--- src/rtl/serial_add_pkg.sv ---
// rtl/serial_add_pkg.sv - shared types and constants for the serial adder controller
package serial_add_pkg;

  typedef enum logic [1:0] {
    IDLE = 2'd0,
    RUN  = 2'd1,
    DONE = 2'd2
  } state_t;

  localparam int SLICE_W = 2;

endpackage

--- src/rtl/adder_slice.sv ---
// rtl/adder_slice.sv - combinational 2-bit ripple-carry slice (two chained full adders)
module adder_slice (
  input  logic [1:0] a,
  input  logic [1:0] b,
  input  logic       cin,
  output logic [1:0] s,
  output logic       cout
);

  logic w_c1;

  assign s[0] = a[0] ^ b[0] ^ cin;
  assign w_c1 = (a[0] & b[0]) | (a[0] & cin) | (b[0] & cin);
  assign s[1] = a[1] ^ b[1] ^ w_c1;
  assign cout = (a[1] & b[1]) | (a[1] & w_c1) | (b[1] & w_c1);

endmodule

--- src/rtl/serial_add_ctrl.sv ---
// rtl/serial_add_ctrl.sv - WIDTH-bit adder computed two bits per cycle through one shared slice
module serial_add_ctrl
  import serial_add_pkg::*;
#(
  parameter int WIDTH = 8
) (
  input  logic             clk,
  input  logic             rst_n,
  input  logic             in_valid,
  output logic             in_ready,
  input  logic [WIDTH-1:0] a,
  input  logic [WIDTH-1:0] b,
  input  logic             c_in,
  output logic             out_valid,
  input  logic             out_ready,
  output logic [WIDTH-1:0] sum,
  output logic             c_out,
  output logic             busy
);

  localparam int NSTEP = WIDTH / SLICE_W;
  localparam int CNT_W = (NSTEP > 1) ? $clog2(NSTEP) : 1;

  if (WIDTH < 2 || (WIDTH % 2) != 0) begin : g_bad_width
    $error("serial_add_ctrl: WIDTH must be even and >= 2");
  end

  state_t           r_state;
  state_t           w_state_nxt;
  logic [WIDTH-1:0] r_a_sh;
  logic [WIDTH-1:0] r_b_sh;
  logic [WIDTH-1:0] r_sum_sh;
  logic             r_carry;
  logic [CNT_W-1:0] r_cnt;

  logic [1:0]       w_slice_sum;
  logic             w_slice_cout;
  logic             w_accept;
  logic             w_last_step;
  logic [WIDTH+1:0] w_sum_ext;

  adder_slice u_slice (
    .a    (r_a_sh[1:0]),
    .b    (r_b_sh[1:0]),
    .cin  (r_carry),
    .s    (w_slice_sum),
    .cout (w_slice_cout)
  );

  assign w_accept    = (r_state == IDLE) && in_valid;
  assign w_last_step = (r_cnt == CNT_W'(NSTEP - 1));
  // New slice bits enter at the top; the dropped low 2 bits fall off the extended vector.
  assign w_sum_ext   = {w_slice_sum, r_sum_sh};

  always_ff @(posedge clk or negedge rst_n) begin
    if (!rst_n) begin
      r_state <= IDLE;
    end else begin
      r_state <= w_state_nxt;
    end
  end

  always_comb begin
    w_state_nxt = r_state;
    case (r_state)
      IDLE:    if (in_valid)    w_state_nxt = RUN;
      RUN:     if (w_last_step) w_state_nxt = DONE;
      DONE:    if (out_ready)   w_state_nxt = IDLE;
      default:                  w_state_nxt = IDLE;
    endcase
  end

  always_comb begin
    in_ready  = (r_state == IDLE);
    out_valid = (r_state == DONE);
    busy      = (r_state == RUN) || (r_state == DONE);
  end

  always_ff @(posedge clk or negedge rst_n) begin
    if (!rst_n) begin
      r_a_sh   <= '0;
      r_b_sh   <= '0;
      r_sum_sh <= '0;
      r_carry  <= 1'b0;
      r_cnt    <= '0;
    end else if (w_accept) begin
      r_a_sh  <= a;
      r_b_sh  <= b;
      r_carry <= c_in;
      r_cnt   <= '0;
    end else if (r_state == RUN) begin
      r_a_sh   <= r_a_sh >> SLICE_W;
      r_b_sh   <= r_b_sh >> SLICE_W;
      r_sum_sh <= w_sum_ext[WIDTH+1:2];
      r_carry  <= w_slice_cout;
      r_cnt    <= r_cnt + 1'b1;
    end
  end

  assign sum   = r_sum_sh;
  assign c_out = r_carry;

endmodule

--- config.mk ---
export PLATFORM = ihp-sg13g2
export DESIGN_NAME = serial_add_ctrl
export DESIGN_NICKNAME = d
export VERILOG_FILES = /design/src/rtl/serial_add_pkg.sv /design/src/rtl/adder_slice.sv /design/src/rtl/serial_add_ctrl.sv
export SDC_FILE = /design/constraint.sdc
export NUM_CORES = 1
export LEC_CHECK = 0
export BUFFER_PORTS_ARGS = -buffer_cell sg13g2_buf_4
export CELL_PAD_IN_SITES_DETAIL_PLACEMENT = 1
export CELL_PAD_IN_SITES_GLOBAL_PLACEMENT = 1
export CORE_MARGIN = 24
export CORE_UTILIZATION = 45
export CTS_BUF_LIST = sg13g2_buf_4
export DETAILED_ROUTE_END_ITERATION = 16
export GPL_ROUTABILITY_DRIVEN = 1
export PLACE_DENSITY = 0.89
export SETUP_SLACK_MARGIN = 0.4
export SLEW_MARGIN = 5
export SYNTH_ARGS = -nofsm -noshare
export SYNTH_HDL_FRONTEND = slang
export SYNTH_HIERARCHICAL = 1
export SYNTH_SLANG_ARGS = --single-unit
--- constraint.sdc ---
create_clock -name clk -period 1.1 [get_ports clk]
set_input_delay 0.22 -clock clk [delete_from_list [all_inputs] [get_ports clk]]
set_output_delay 0.22 -clock clk [all_outputs]
set_load 0.05 [all_outputs]
Word level (Yosys, flattened, before mapping)
Cells that the tools add are included.
{"block": "word_totals", "ff_bits": 29}
{"block": "classes", "eq_ne": 6, "muxes": 12, "add_sub_neg": 1, "bitwise_logic": 15, "reduce_logical": 6}
{"cell": "$mux W8", "count": 4}
{"cell": "$mux W2", "count": 5}
{"cell": "$and A1 B1 Y1", "count": 6}
{"cell": "$pmux W2 S3", "count": 1}
{"cell": "$eq A2 B2 Y1 const B", "count": 2}
{"cell": "$ne A2 B2 Y1 const B", "count": 2}
{"cell": "$or A1 B1 Y1", "count": 4}
{"cell": "$xor A1 B1 Y1", "count": 4}
{"cell": "$reduce_and A3 Y1", "count": 1}
{"cell": "$add A2 B1 Y2 const B", "count": 1}
{"cell": "$eq A2 B1 Y1 const B", "count": 1}
{"cell": "$logic_not A2 Y1", "count": 1}
{"cell": "$mux W1", "count": 2}
{"cell": "$ne A2 B1 Y1 const B", "count": 1}
{"cell": "$reduce_and A2 Y1", "count": 1}
{"cell": "$reduce_bool A2 Y1", "count": 1}
{"cell": "$logic_and A1 B1 Y1", "count": 1}
{"cell": "$logic_or A1 B1 Y1", "count": 1}
{"cell": "$not A1 Y1", "count": 1}

Longest topological paths before layout
Gate-level depths: netlist of run 1.
{"block": "logic_depth", "depth_word": 8, "mapped_depth": 5, "depth_no_buf": 5}

Cells and area by module
Netlist of run 1, hierarchy kept.
{"module": "serial_add_ctrl", "cells_each": 130, "area_per_inst_um2": 2501.1, "seq_area_each_um2": 1420.7, "instances": 1}
{"module": "adder_slice", "cells_each": 9, "area_per_inst_um2": 103.4, "seq_area_each_um2": 0.0, "instances": 1}

Least setup slack after synthesis of run 1
Ideal clock, no wire load.
{"block": "synth_timing", "path_type": "register to output", "startpoint": "register r_state[0]", "endpoint": "output busy", "path_slack_ns": 0.070, "stages_incl_launch_ff": 5, "arrival_ns": 0.810, "path_buffers": 1, "cell_sequence": "dfrbpq_1 > buf_16 > nand2b_1 > inv_1 > or2_1"}
{"block": "synth_between", "elab_chain_len": 2, "elab_cells_between_ends": 3, "classes_between": "2 x eq/ne; 1 x reduce/logical"}
{"item": "from (decl)", "line": "serial_add_ctrl.sv:28", "rtl": "state_t r_state;"}
{"item": "from (signal assigned)", "line": "serial_add_ctrl.sv:59", "rtl": "r_state <= w_state_nxt;"}
{"item": "$eq A2 B2 Y1"}
{"item": "named net out_valid", "line": "serial_add_ctrl.sv:14", "rtl": "output logic out_valid,"}
{"item": "$logic_or A1 B1 Y1", "line": "serial_add_ctrl.sv:76", "rtl": "busy = (r_state == RUN) || (r_state == DONE);"}
{"item": "to (decl)", "line": "serial_add_ctrl.sv:18", "rtl": "output logic busy"}
The timed path passes the listed nets, and every way through them passes these cells.

Worst setup path in the final report of run 1
{"block": "layout_timing", "startpoint": "register r_state[0]", "endpoint": "output in_ready"}
{"block": "layout_between", "elab_chain_len": 1}
{"item": "$logic_not A2 Y1", "line": "serial_add_ctrl.sv:74", "rtl": "in_ready = (r_state == IDLE);"}
{"item": "to (decl)", "line": "serial_add_ctrl.sv:10", "rtl": "output logic in_ready,"}
Every way passes these cells.

==> flow_summary_export.csv, run 1 <==
group,metric,value,unit
run_status,run_status,"completed",
clocking,cts_buffer_depth,2,
place,port-buffer-count,32,
logic_synthesis,syn_avg_cell_area,18.7,um^2
power,switching_share,32.8,%
global_route,grt.total_usage,6.58,%
logic_synthesis,ys_seq_area_share,54.5,%
critical_path,crit-reg2reg-launch,"r_state[0]$_DFFE_PN0P_",
power,p_per_area,1510,nW/um^2
timing,period_share,93.3,%
route,drcViolationCount,0,
power,sequentialPowerShare,41.7,%
clocking,cts_tree,"done",
route,via_count,1475,
critical_path,r2r_slack,0.10,ns
power,p_leak,116,nW
timing,drv_slew,0,
floorplanning,die_area,15400,um^2
timing,relSlewSlack,90.7,%
critical_path,cp.arrival,0.81,ns
route,wl,7820,um
place,dp_cells,179,
critical_path,reg2reg_depth,7,
clocking,cts-root-buf,"buf_4",
route,metal2Wirelength,4210,um
logic_synthesis,synth.ff_latch_count,29,
timing,drv_fanout,0,
critical_path,critPathCaptureType,"output pin",
floorplanning,io_pins,33,
clocking,clk_latency,0.23,ns
final_layout,area_growth,44.6,%
timing,finalSetupViolCount,0,
route,dr.pass1.iters,4,
timing,worstMarginPinSlew,0.233,ns
power,p_int,3.84,mW
final_layout,layout.cells.non_filler,223,
clocking,clk_pin_slew,0.04,ns
route,ant_nets,0,
timing,setup-tns-final,0,ns
critical_path,cp_max_fo,5,
floorplanning,die_h,124,um
min_path,hp-start,"out_ready",
power,clockPowerShare,11.1,%
min_path,hold_depth,2,
route,routed.top_layer,"Metal4",
global_route,gr-total-overflow,0,
power,irDropWorstVdd,7.42,mV
power,design_power_total,5.71,mW
final_layout,nNetsFinal,239,
critical_path,path_class,"register to output pin",
final_layout,drive_gt1_share,36.8,%
route,drt_iter0_drc,199,
logic_synthesis,synth_fp_nets,160,
route,post_drt_wl_per_cell,35.1,um
power,power.switching,1.87,mW
route,vias_per_cell,6.61,
global_route,antenna_found_initial,0,
flow_run,cap_violations,0,
global_route,grt_max_degree,9,
global_route,grt_pass1_wl,10900,um
critical_path,cp_data_required_time,0.88,ns
timing,rsz0062_at_grt,"true",
min_path,hold_path_class,"primary input to register",
logic_synthesis,syn_area,2610,um^2
critical_path,rr_endpoint,"r_a_sh[3]$_DFFE_PN0P_",
floorplanning,initial_core_util,47.8,%
final_layout,n_antenna_cell,0,
place,dp_slack,0.157,ns
timing,finClkSkew,0.0148,ns
final_layout,final_util,69.2,%
min_path,hold_path_end,"r_state[1]$_DFFE_PN0P_",
power,power_frac_comb,47.2,%
timing,postLayoutSetupSlackWorst,0.0739,ns
timing,period_needed,1.03,ns
floorplanning,rows,19,
timing,hold_viol,0,
clocking,clkSinkCount,29,
place,gp_congestion,0.498,
route,wl_metal4,648,um
timing,fmax,975,MHz
floorplanning,die_w,124,um
route,wl_metal3,2960,um
floorplanning,coreArea,5450,um^2
floorplanning,nWellTaps,0,
place,dp_hpwl,4320,um
clocking,cts-buffers-inserted,9,
critical_path,worst_setup_path_start_kind,"register",
clocking,htree_levels,3,
logic_synthesis,yosysUniqueCellTypes,23,
logic_synthesis,synth_cells,139,
global_route,grt_pass1_vias,1464,
logic_synthesis,yosys_warnings,4,
timing repair:
| action | CTS | global route |
|---|---|---|
| gates resized for setup | 50 | 6 |
| setup buffers | 19 | 9 |
| endpoints found under the setup margin | 40 | 41 |
| pin swaps | 8 | 5 |
| hold buffers | 0 | 0 |
per-stage QoR:
step | area (um^2) | hold WS (ns)
after detailed placement | 3060 | 0.312
after global routing | 3770 | 0.144
after CTS | 3660 | 0.144
final | 3770 | 0.158
after floorplan | 2620 | 0.274
after global placement | 3060 | 0.290
per-layer routing:
metal,global-route usage (%),vias to the layer above
Metal1,-,680
Metal2,18.3,718
Metal3,8.69,77
Metal4,0.536,0
Metal5,0,-
cell usage in the layout (no fill, tap or decap):
| cell type | instances |
|---|---|
| buf_4 | 30 |
| a22oi_1 | 26 |
| buf_1 | 25 |
| buf_8 | 21 |
| dfrbpq_1 | 16 |
| nand2_1 | 15 |
| nor2b_1 | 14 |
| dfrbpq_2 | 13 |
| inv_1 | 10 |
| buf_2 | 9 |
| o21ai_1 | 8 |
| mux2_1 | 8 |
| nand3_1 | 6 |
| nor2_2 | 3 |
| nand3b_1 | 3 |
| nor2_1 | 3 |
| xnor2_1 | 3 |
| nor2b_2 | 2 |
| nand2b_1 | 1 |
| inv_2 | 1 |
| or2_2 | 1 |
| a21oi_2 | 1 |
| and2_1 | 1 |
| buf_16 | 1 |
| a21o_1 | 1 |
| xor2_1 | 1 |
power by group through the flow:
stage	combinational [mW]	sequential, mW	clock, mW
2_1_floorplan	1.14	2.50	0
3_3_place_gp	1.68	2.30	0
3_5_place_dp	1.75	2.34	0
4_1_cts	2.47	2.35	0.609
5_1_grt	2.87	2.41	0.685
6_report	2.69	2.38	0.631
cell families (layout without fill, tap and decap cells):
| group | after synthesis | after routing | share of synthesized area (%) |
|---|---|---|---|
| XOR/XNOR | 4 | 4 | 2.23 |
| buffers and inverters | 13 | 97 | 6.90 |
| multiplexers | 8 | 8 | 5.57 |
| AO/OA/AOI/OAI | 36 | 36 | 14.5 |
| AND/OR/NAND/NOR | 49 | 49 | 16.3 |
| flip-flops | 29 | 29 | 54.5 |
final cells by class:
cell class                 instances  area (um^2)
fill                             334         1680
sequential                        29         1440
timing repair buffer              77         1110
multi-input combinational         97         1020
clock buffer                       9          131
clock inverter                     7         38.1
inverter                           4         23.6
critical path, stage by stage, from the launching register on:
cell and delay, ns:
dfrbpq_2 0.21, buf_2 0.09, buf_8 0.08, nor2_2 0.08, buf_8 0.11
worst max-delay path by stage:
stage	start	end	slack [ns]	cells past startpoint
after CTS	r_state[0]$_DFFE_PN0P_	busy	0.10	4
after floorplan	r_state[0]$_DFFE_PN0P_	busy	0.17	4
after detailed placement	r_state[0]$_DFFE_PN0P_	sum[4]$_DFFE_PN0P_	0.16	3
final	r_state[0]$_DFFE_PN0P_	in_ready	0.07	4
after global placement	r_state[0]$_DFFE_PN0P_	r_a_sh[4]$_DFFE_PN0P_	0.21	5
after global routing	r_state[0]$_DFFE_PN0P_	in_ready	0.02	4
cell usage after synthesis:
cell type	count	area, um^2
nor2_1	5	36.3
or2_1	1	9.07
nand2_1	15	109
nor2b_1	15	136
xnor2_1	3	43.5
nand2b_1	1	9.07
a21o_1	1	12.7
xor2_1	1	14.5
buf_2	3	27.2
and2_1	1	9.07
mux2_1	8	145
a21oi_1	1	9.07
a22oi_1	26	282
nand3_1	6	54.4
nand3b_1	3	38.1
o21ai_1	8	72.6
inv_1	4	21.8
dfrbpq_1	29	1420
buf_1	2	14.5
nor2b_2	1	12.7
buf_16	1	45.4
buf_8	3	70.8
nor2_2	1	10.9
registers in the layout (all words and copies together), names as in the netlist:
name and flops:
sum 8, r_a_sh 8, r_cnt 2, r_b_sh 8, r_state 2, c_out 1
No activity file was read; power rests on OpenSTA's default activity.
==> run 2, diff against run 1 <==
Settings changed: CORE_UTILIZATION 45 to 44, PLACE_DENSITY 0.89 to 0.88, SYNTH_HIERARCHICAL 1 to default.
==> run 2 against run 1 <==
Critical endpoint is now busy. Routed wire length is 22% lower. Final area fell by 7.7%. Register-to-register slack improved by 0.09 ns. Sequential power increased by 2%. Largest power group unchanged. Setup slack better by 0.10 ns. Count of clock-buffer cells in the layout unchanged. Final cell count fell by 9.9%. Critical path type unchanged. Utilization about the same. Clock power is 4.1% lower. Critical path depth decreased by 1. Maximum frequency is 11% higher. First-iteration DRC count fell by 33%.
==> flow_summary_export.csv, run 2 <==
group,metric,value,unit
timing,rsz0062_at_grt,"true",
clocking,cts_tree,"done",
clocking,postCtsHoldBufs,0,
final_layout,area_growth,43.9,%
critical_path,path_class,"register to output pin",
floorplanning,io_pins,33,
run_status,run_status,"completed",
logic_synthesis,synth_compound_area_share,16.7,%
critical_path,crit_family,"flip-flops",
power,p_leak,108,nW
logic_synthesis,syn_avg_cell_area,19.3,um^2
global_route,antenna_found_initial,0,
power,sequentialPowerShare,43.7,%
place,port-buffer-count,32,
timing,hold_viol,0,
timing,setup-tns-final,0,ns
floorplanning,nWellTaps,0,
timing,drv_slew,0,
final_layout,n_antenna_cell,0,
global_route,grt.total_usage,6.03,%
route,wl_metal4,140,um
clocking,clk_pin_slew,0.04,ns
power,clockPowerShare,10.9,%
final_layout,final_common_cell,"buf_4",
floorplanning,rows,18,
global_route,grt_pass1_vias,1279,
power,p_per_area,1590,nW/um^2
logic_synthesis,synth.ff_latch_count,29,
power,power.switching,1.79,mW
place,dp_hpwl,4040,um
timing,period_share,83.8,%
timing,finalSetupViolCount,0,
critical_path,crit_buf_inv,1,
critical_path,max_stage_delay,0.21,ns
final_layout,fillers,308,
clocking,cts-root-buf,"buf_4",
place,place_area,2880,um^2
critical_path,cp_data_required_time,0.88,ns
route,drt_iter0_drc,133,
place,gp_congestion,0.484,
route,metal2Wirelength,3390,um
critical_path,critical_path.cell_chain,"nand2b_2, nand2_2, buf_8",
final_layout,layout.cells.non_filler,201,
route,ant_nets,0,
global_route,gr-total-overflow,0,
global_route,grt_pass1_wl,9220,um
final_layout,nNetsFinal,218,
logic_synthesis,synth_top_area_cell,"dfrbpq_1",
route,drcViolationCount,0,
critical_path,cp.arrival,0.70,ns
clocking,cts-buffers-inserted,9,
logic_synthesis,yosys_warnings,1,
logic_synthesis,syn_area,2420,um^2
route,wl_metal3,2600,um
critical_path,cp_max_fo,5,
logic_synthesis,yosysMostFrequentCell,"dfrbpq_1",
route,via_count,1218,
global_route,grt_max_degree,9,
place,dp_cells,163,
floorplanning,die_h,122,um
timing,hold_slack,0.157,ns
power,p_int,3.74,mW
critical_path,crit_path_top_delay_cell,"dfrbpq_2",
critical_path,critPathCaptureType,"output pin",
route,vias_per_cell,6.06,
floorplanning,coreArea,5030,um^2
timing,drv_fanout,0,
logic_synthesis,synth_cells,125,
logic_synthesis,synth_fp_nets,146,
min_path,hold_path_class,"primary input to register",
floorplanning,initial_core_util,48.1,%
final_layout,post-route-cell-area,3480,um^2
floorplanning,die_w,122,um
critical_path,worst_setup_path_start_kind,"register",
route,wl,6130,um
clocking,htree_levels,3,
power,switching_share,32.4,%
route,post_drt_wl_per_cell,30.5,um
logic_synthesis,ys_top_cells_by_count,"29 x dfrbpq_1, 23 x o21ai_1, 15 x inv_1, 12 x a22oi_1, 11 x nand2_1",
timing,relSlewSlack,90.0,%
timing,finClkSkew,0.00922,ns
critical_path,reg2reg_depth,5,
timing,period_needed,0.921,ns
logic_synthesis,synthFlopType,"dfrbpq_1",
logic_synthesis,synthMuxAreaShare,4.50,%
timing,fmax,1090,MHz
clocking,clkSinkCount,29,
logic_synthesis,synth_xor_area_share,2.40,%
route,dr.pass1.iters,4,
final_layout,drive_gt1_share,42.3,%
logic_synthesis,yosys.area_share.simple,8.48,%
min_path,hold_depth,3,
power,irDropWorstVdd,14.5,mV
timing,worstMarginPinSlew,0.251,ns
logic_synthesis,synth_comb_area_leader,"compound AO/OA/AOI/OAI gates",
power,design_power_total,5.53,mW
route,routed.top_layer,"Metal4",
final_layout,final_cell_mix,"30 x buf_4, 23 x o21ai_1, 23 x buf_1, 20 x inv_1, 19 x buf_8",
logic_synthesis,synth_top_area_share,58.8,%
logic_synthesis,yosys-top-cells-area,"dfrbpq_1 59%, o21ai_1 8.6%, a22oi_1 5.4%, mux2_1 4.5%, inv_1 3.4%",
logic_synthesis,ys_seq_area_share,58.8,%
power,power_frac_comb,45.4,%
clocking,clk_latency,0.22,ns
clocking,cts_buffer_depth,2,
floorplanning,die_area,14900,um^2
logic_synthesis,yosysUniqueCellTypes,24,
flow_run,cap_violations,0,
critical_path,cp_num_cells,3,
## run 2: cell types whose count changed after synthesis, moves of 3 or more
cell,before,now
a22oi_1,26,12
o21ai_1,8,23
nand3_1,6,1
a21oi_1,1,4
nand2_1,15,11
nand3b_1,3,0
inv_1,4,15
nor2b_1,15,1
## run 2: cell families after synthesis
group,after synthesis
mux,6
xor+xnor,4
buf+inv,21
compound gates,41
flops,29
simple gates,24
## run 2: final cells by class
type | instances | area (um^2) | area share [%]
multi-input cells | 75 | 835 | 24.0
clock inverters | 6 | 32.7 | 0.938
flip-flops and latches | 29 | 1440 | 41.4
clock buffers | 9 | 131 | 3.75
inverters | 15 | 83.5 | 2.40
repair buffers | 67 | 956 | 27.5
## run 2: power by group through the flow
stage	Sequential, mW	Clock (mW)	Combinational, mW
6_report	2.42	0.605	2.51
5_1_grt	2.46	0.668	2.68
4_1_cts	2.39	0.606	2.38
3_5_place_dp	2.39	0	1.75
3_3_place_gp	2.36	0	1.69
2_1_floorplan	2.57	0	1.14
## run 2: final timing paths
kind / from / end / slack, ns
setup / recovery: r_state[0]$_DFFE_PN0P_ / busy / 0.18
hold reg to reg: r_a_sh[6]$_DFFE_PN0P_ / r_a_sh[6]$_DFFE_PN0P_ / 0.31
setup reg to reg: r_state[1]$_DFFE_PN0P_ / c_out$_DFFE_PN0P_ / 0.19
min in group asynchronous: rst_n / r_b_sh[3]$_DFFE_PN0P_ / 0.20
max in group asynchronous: rst_n / sum[2]$_DFFE_PN0P_ / 0.56
hold / removal: a[6] / r_a_sh[6]$_DFFE_PN0P_ / 0.16
## run 2: per-stage QoR
| stage | setup WS, ns | util, % |
|---|---|---|
| 3_3_place_gp | 0.239 | 57.4 |
| 2_1_floorplan | 0.178 | - |
| 3_5_place_dp | 0.202 | 57.4 |
| 5_1_grt | 0.115 | 69.2 |
| 4_1_cts | 0.140 | 68.2 |
| 6_report | 0.179 | 69.2 |
## run 2: worst min-delay path, cell delays in order
cell	delay, ns
buf_4	0.06
nand2_2	0.03
o21ai_1	0.04
## run 2: timing repair
action                                  4_1_cts  5_1_grt
gates resized for setup                      43        4
endpoints found under the setup margin       40       40
setup buffers                                19        4
pin swaps                                     4        1
hold endpoints to repair                      0        0
## run 2: metal layers
metal	up-vias	GRT usage, %
Metal1	602	-
Metal2	588	16.1
Metal3	28	8.77
Metal4	0	0.161
Metal5	-	0
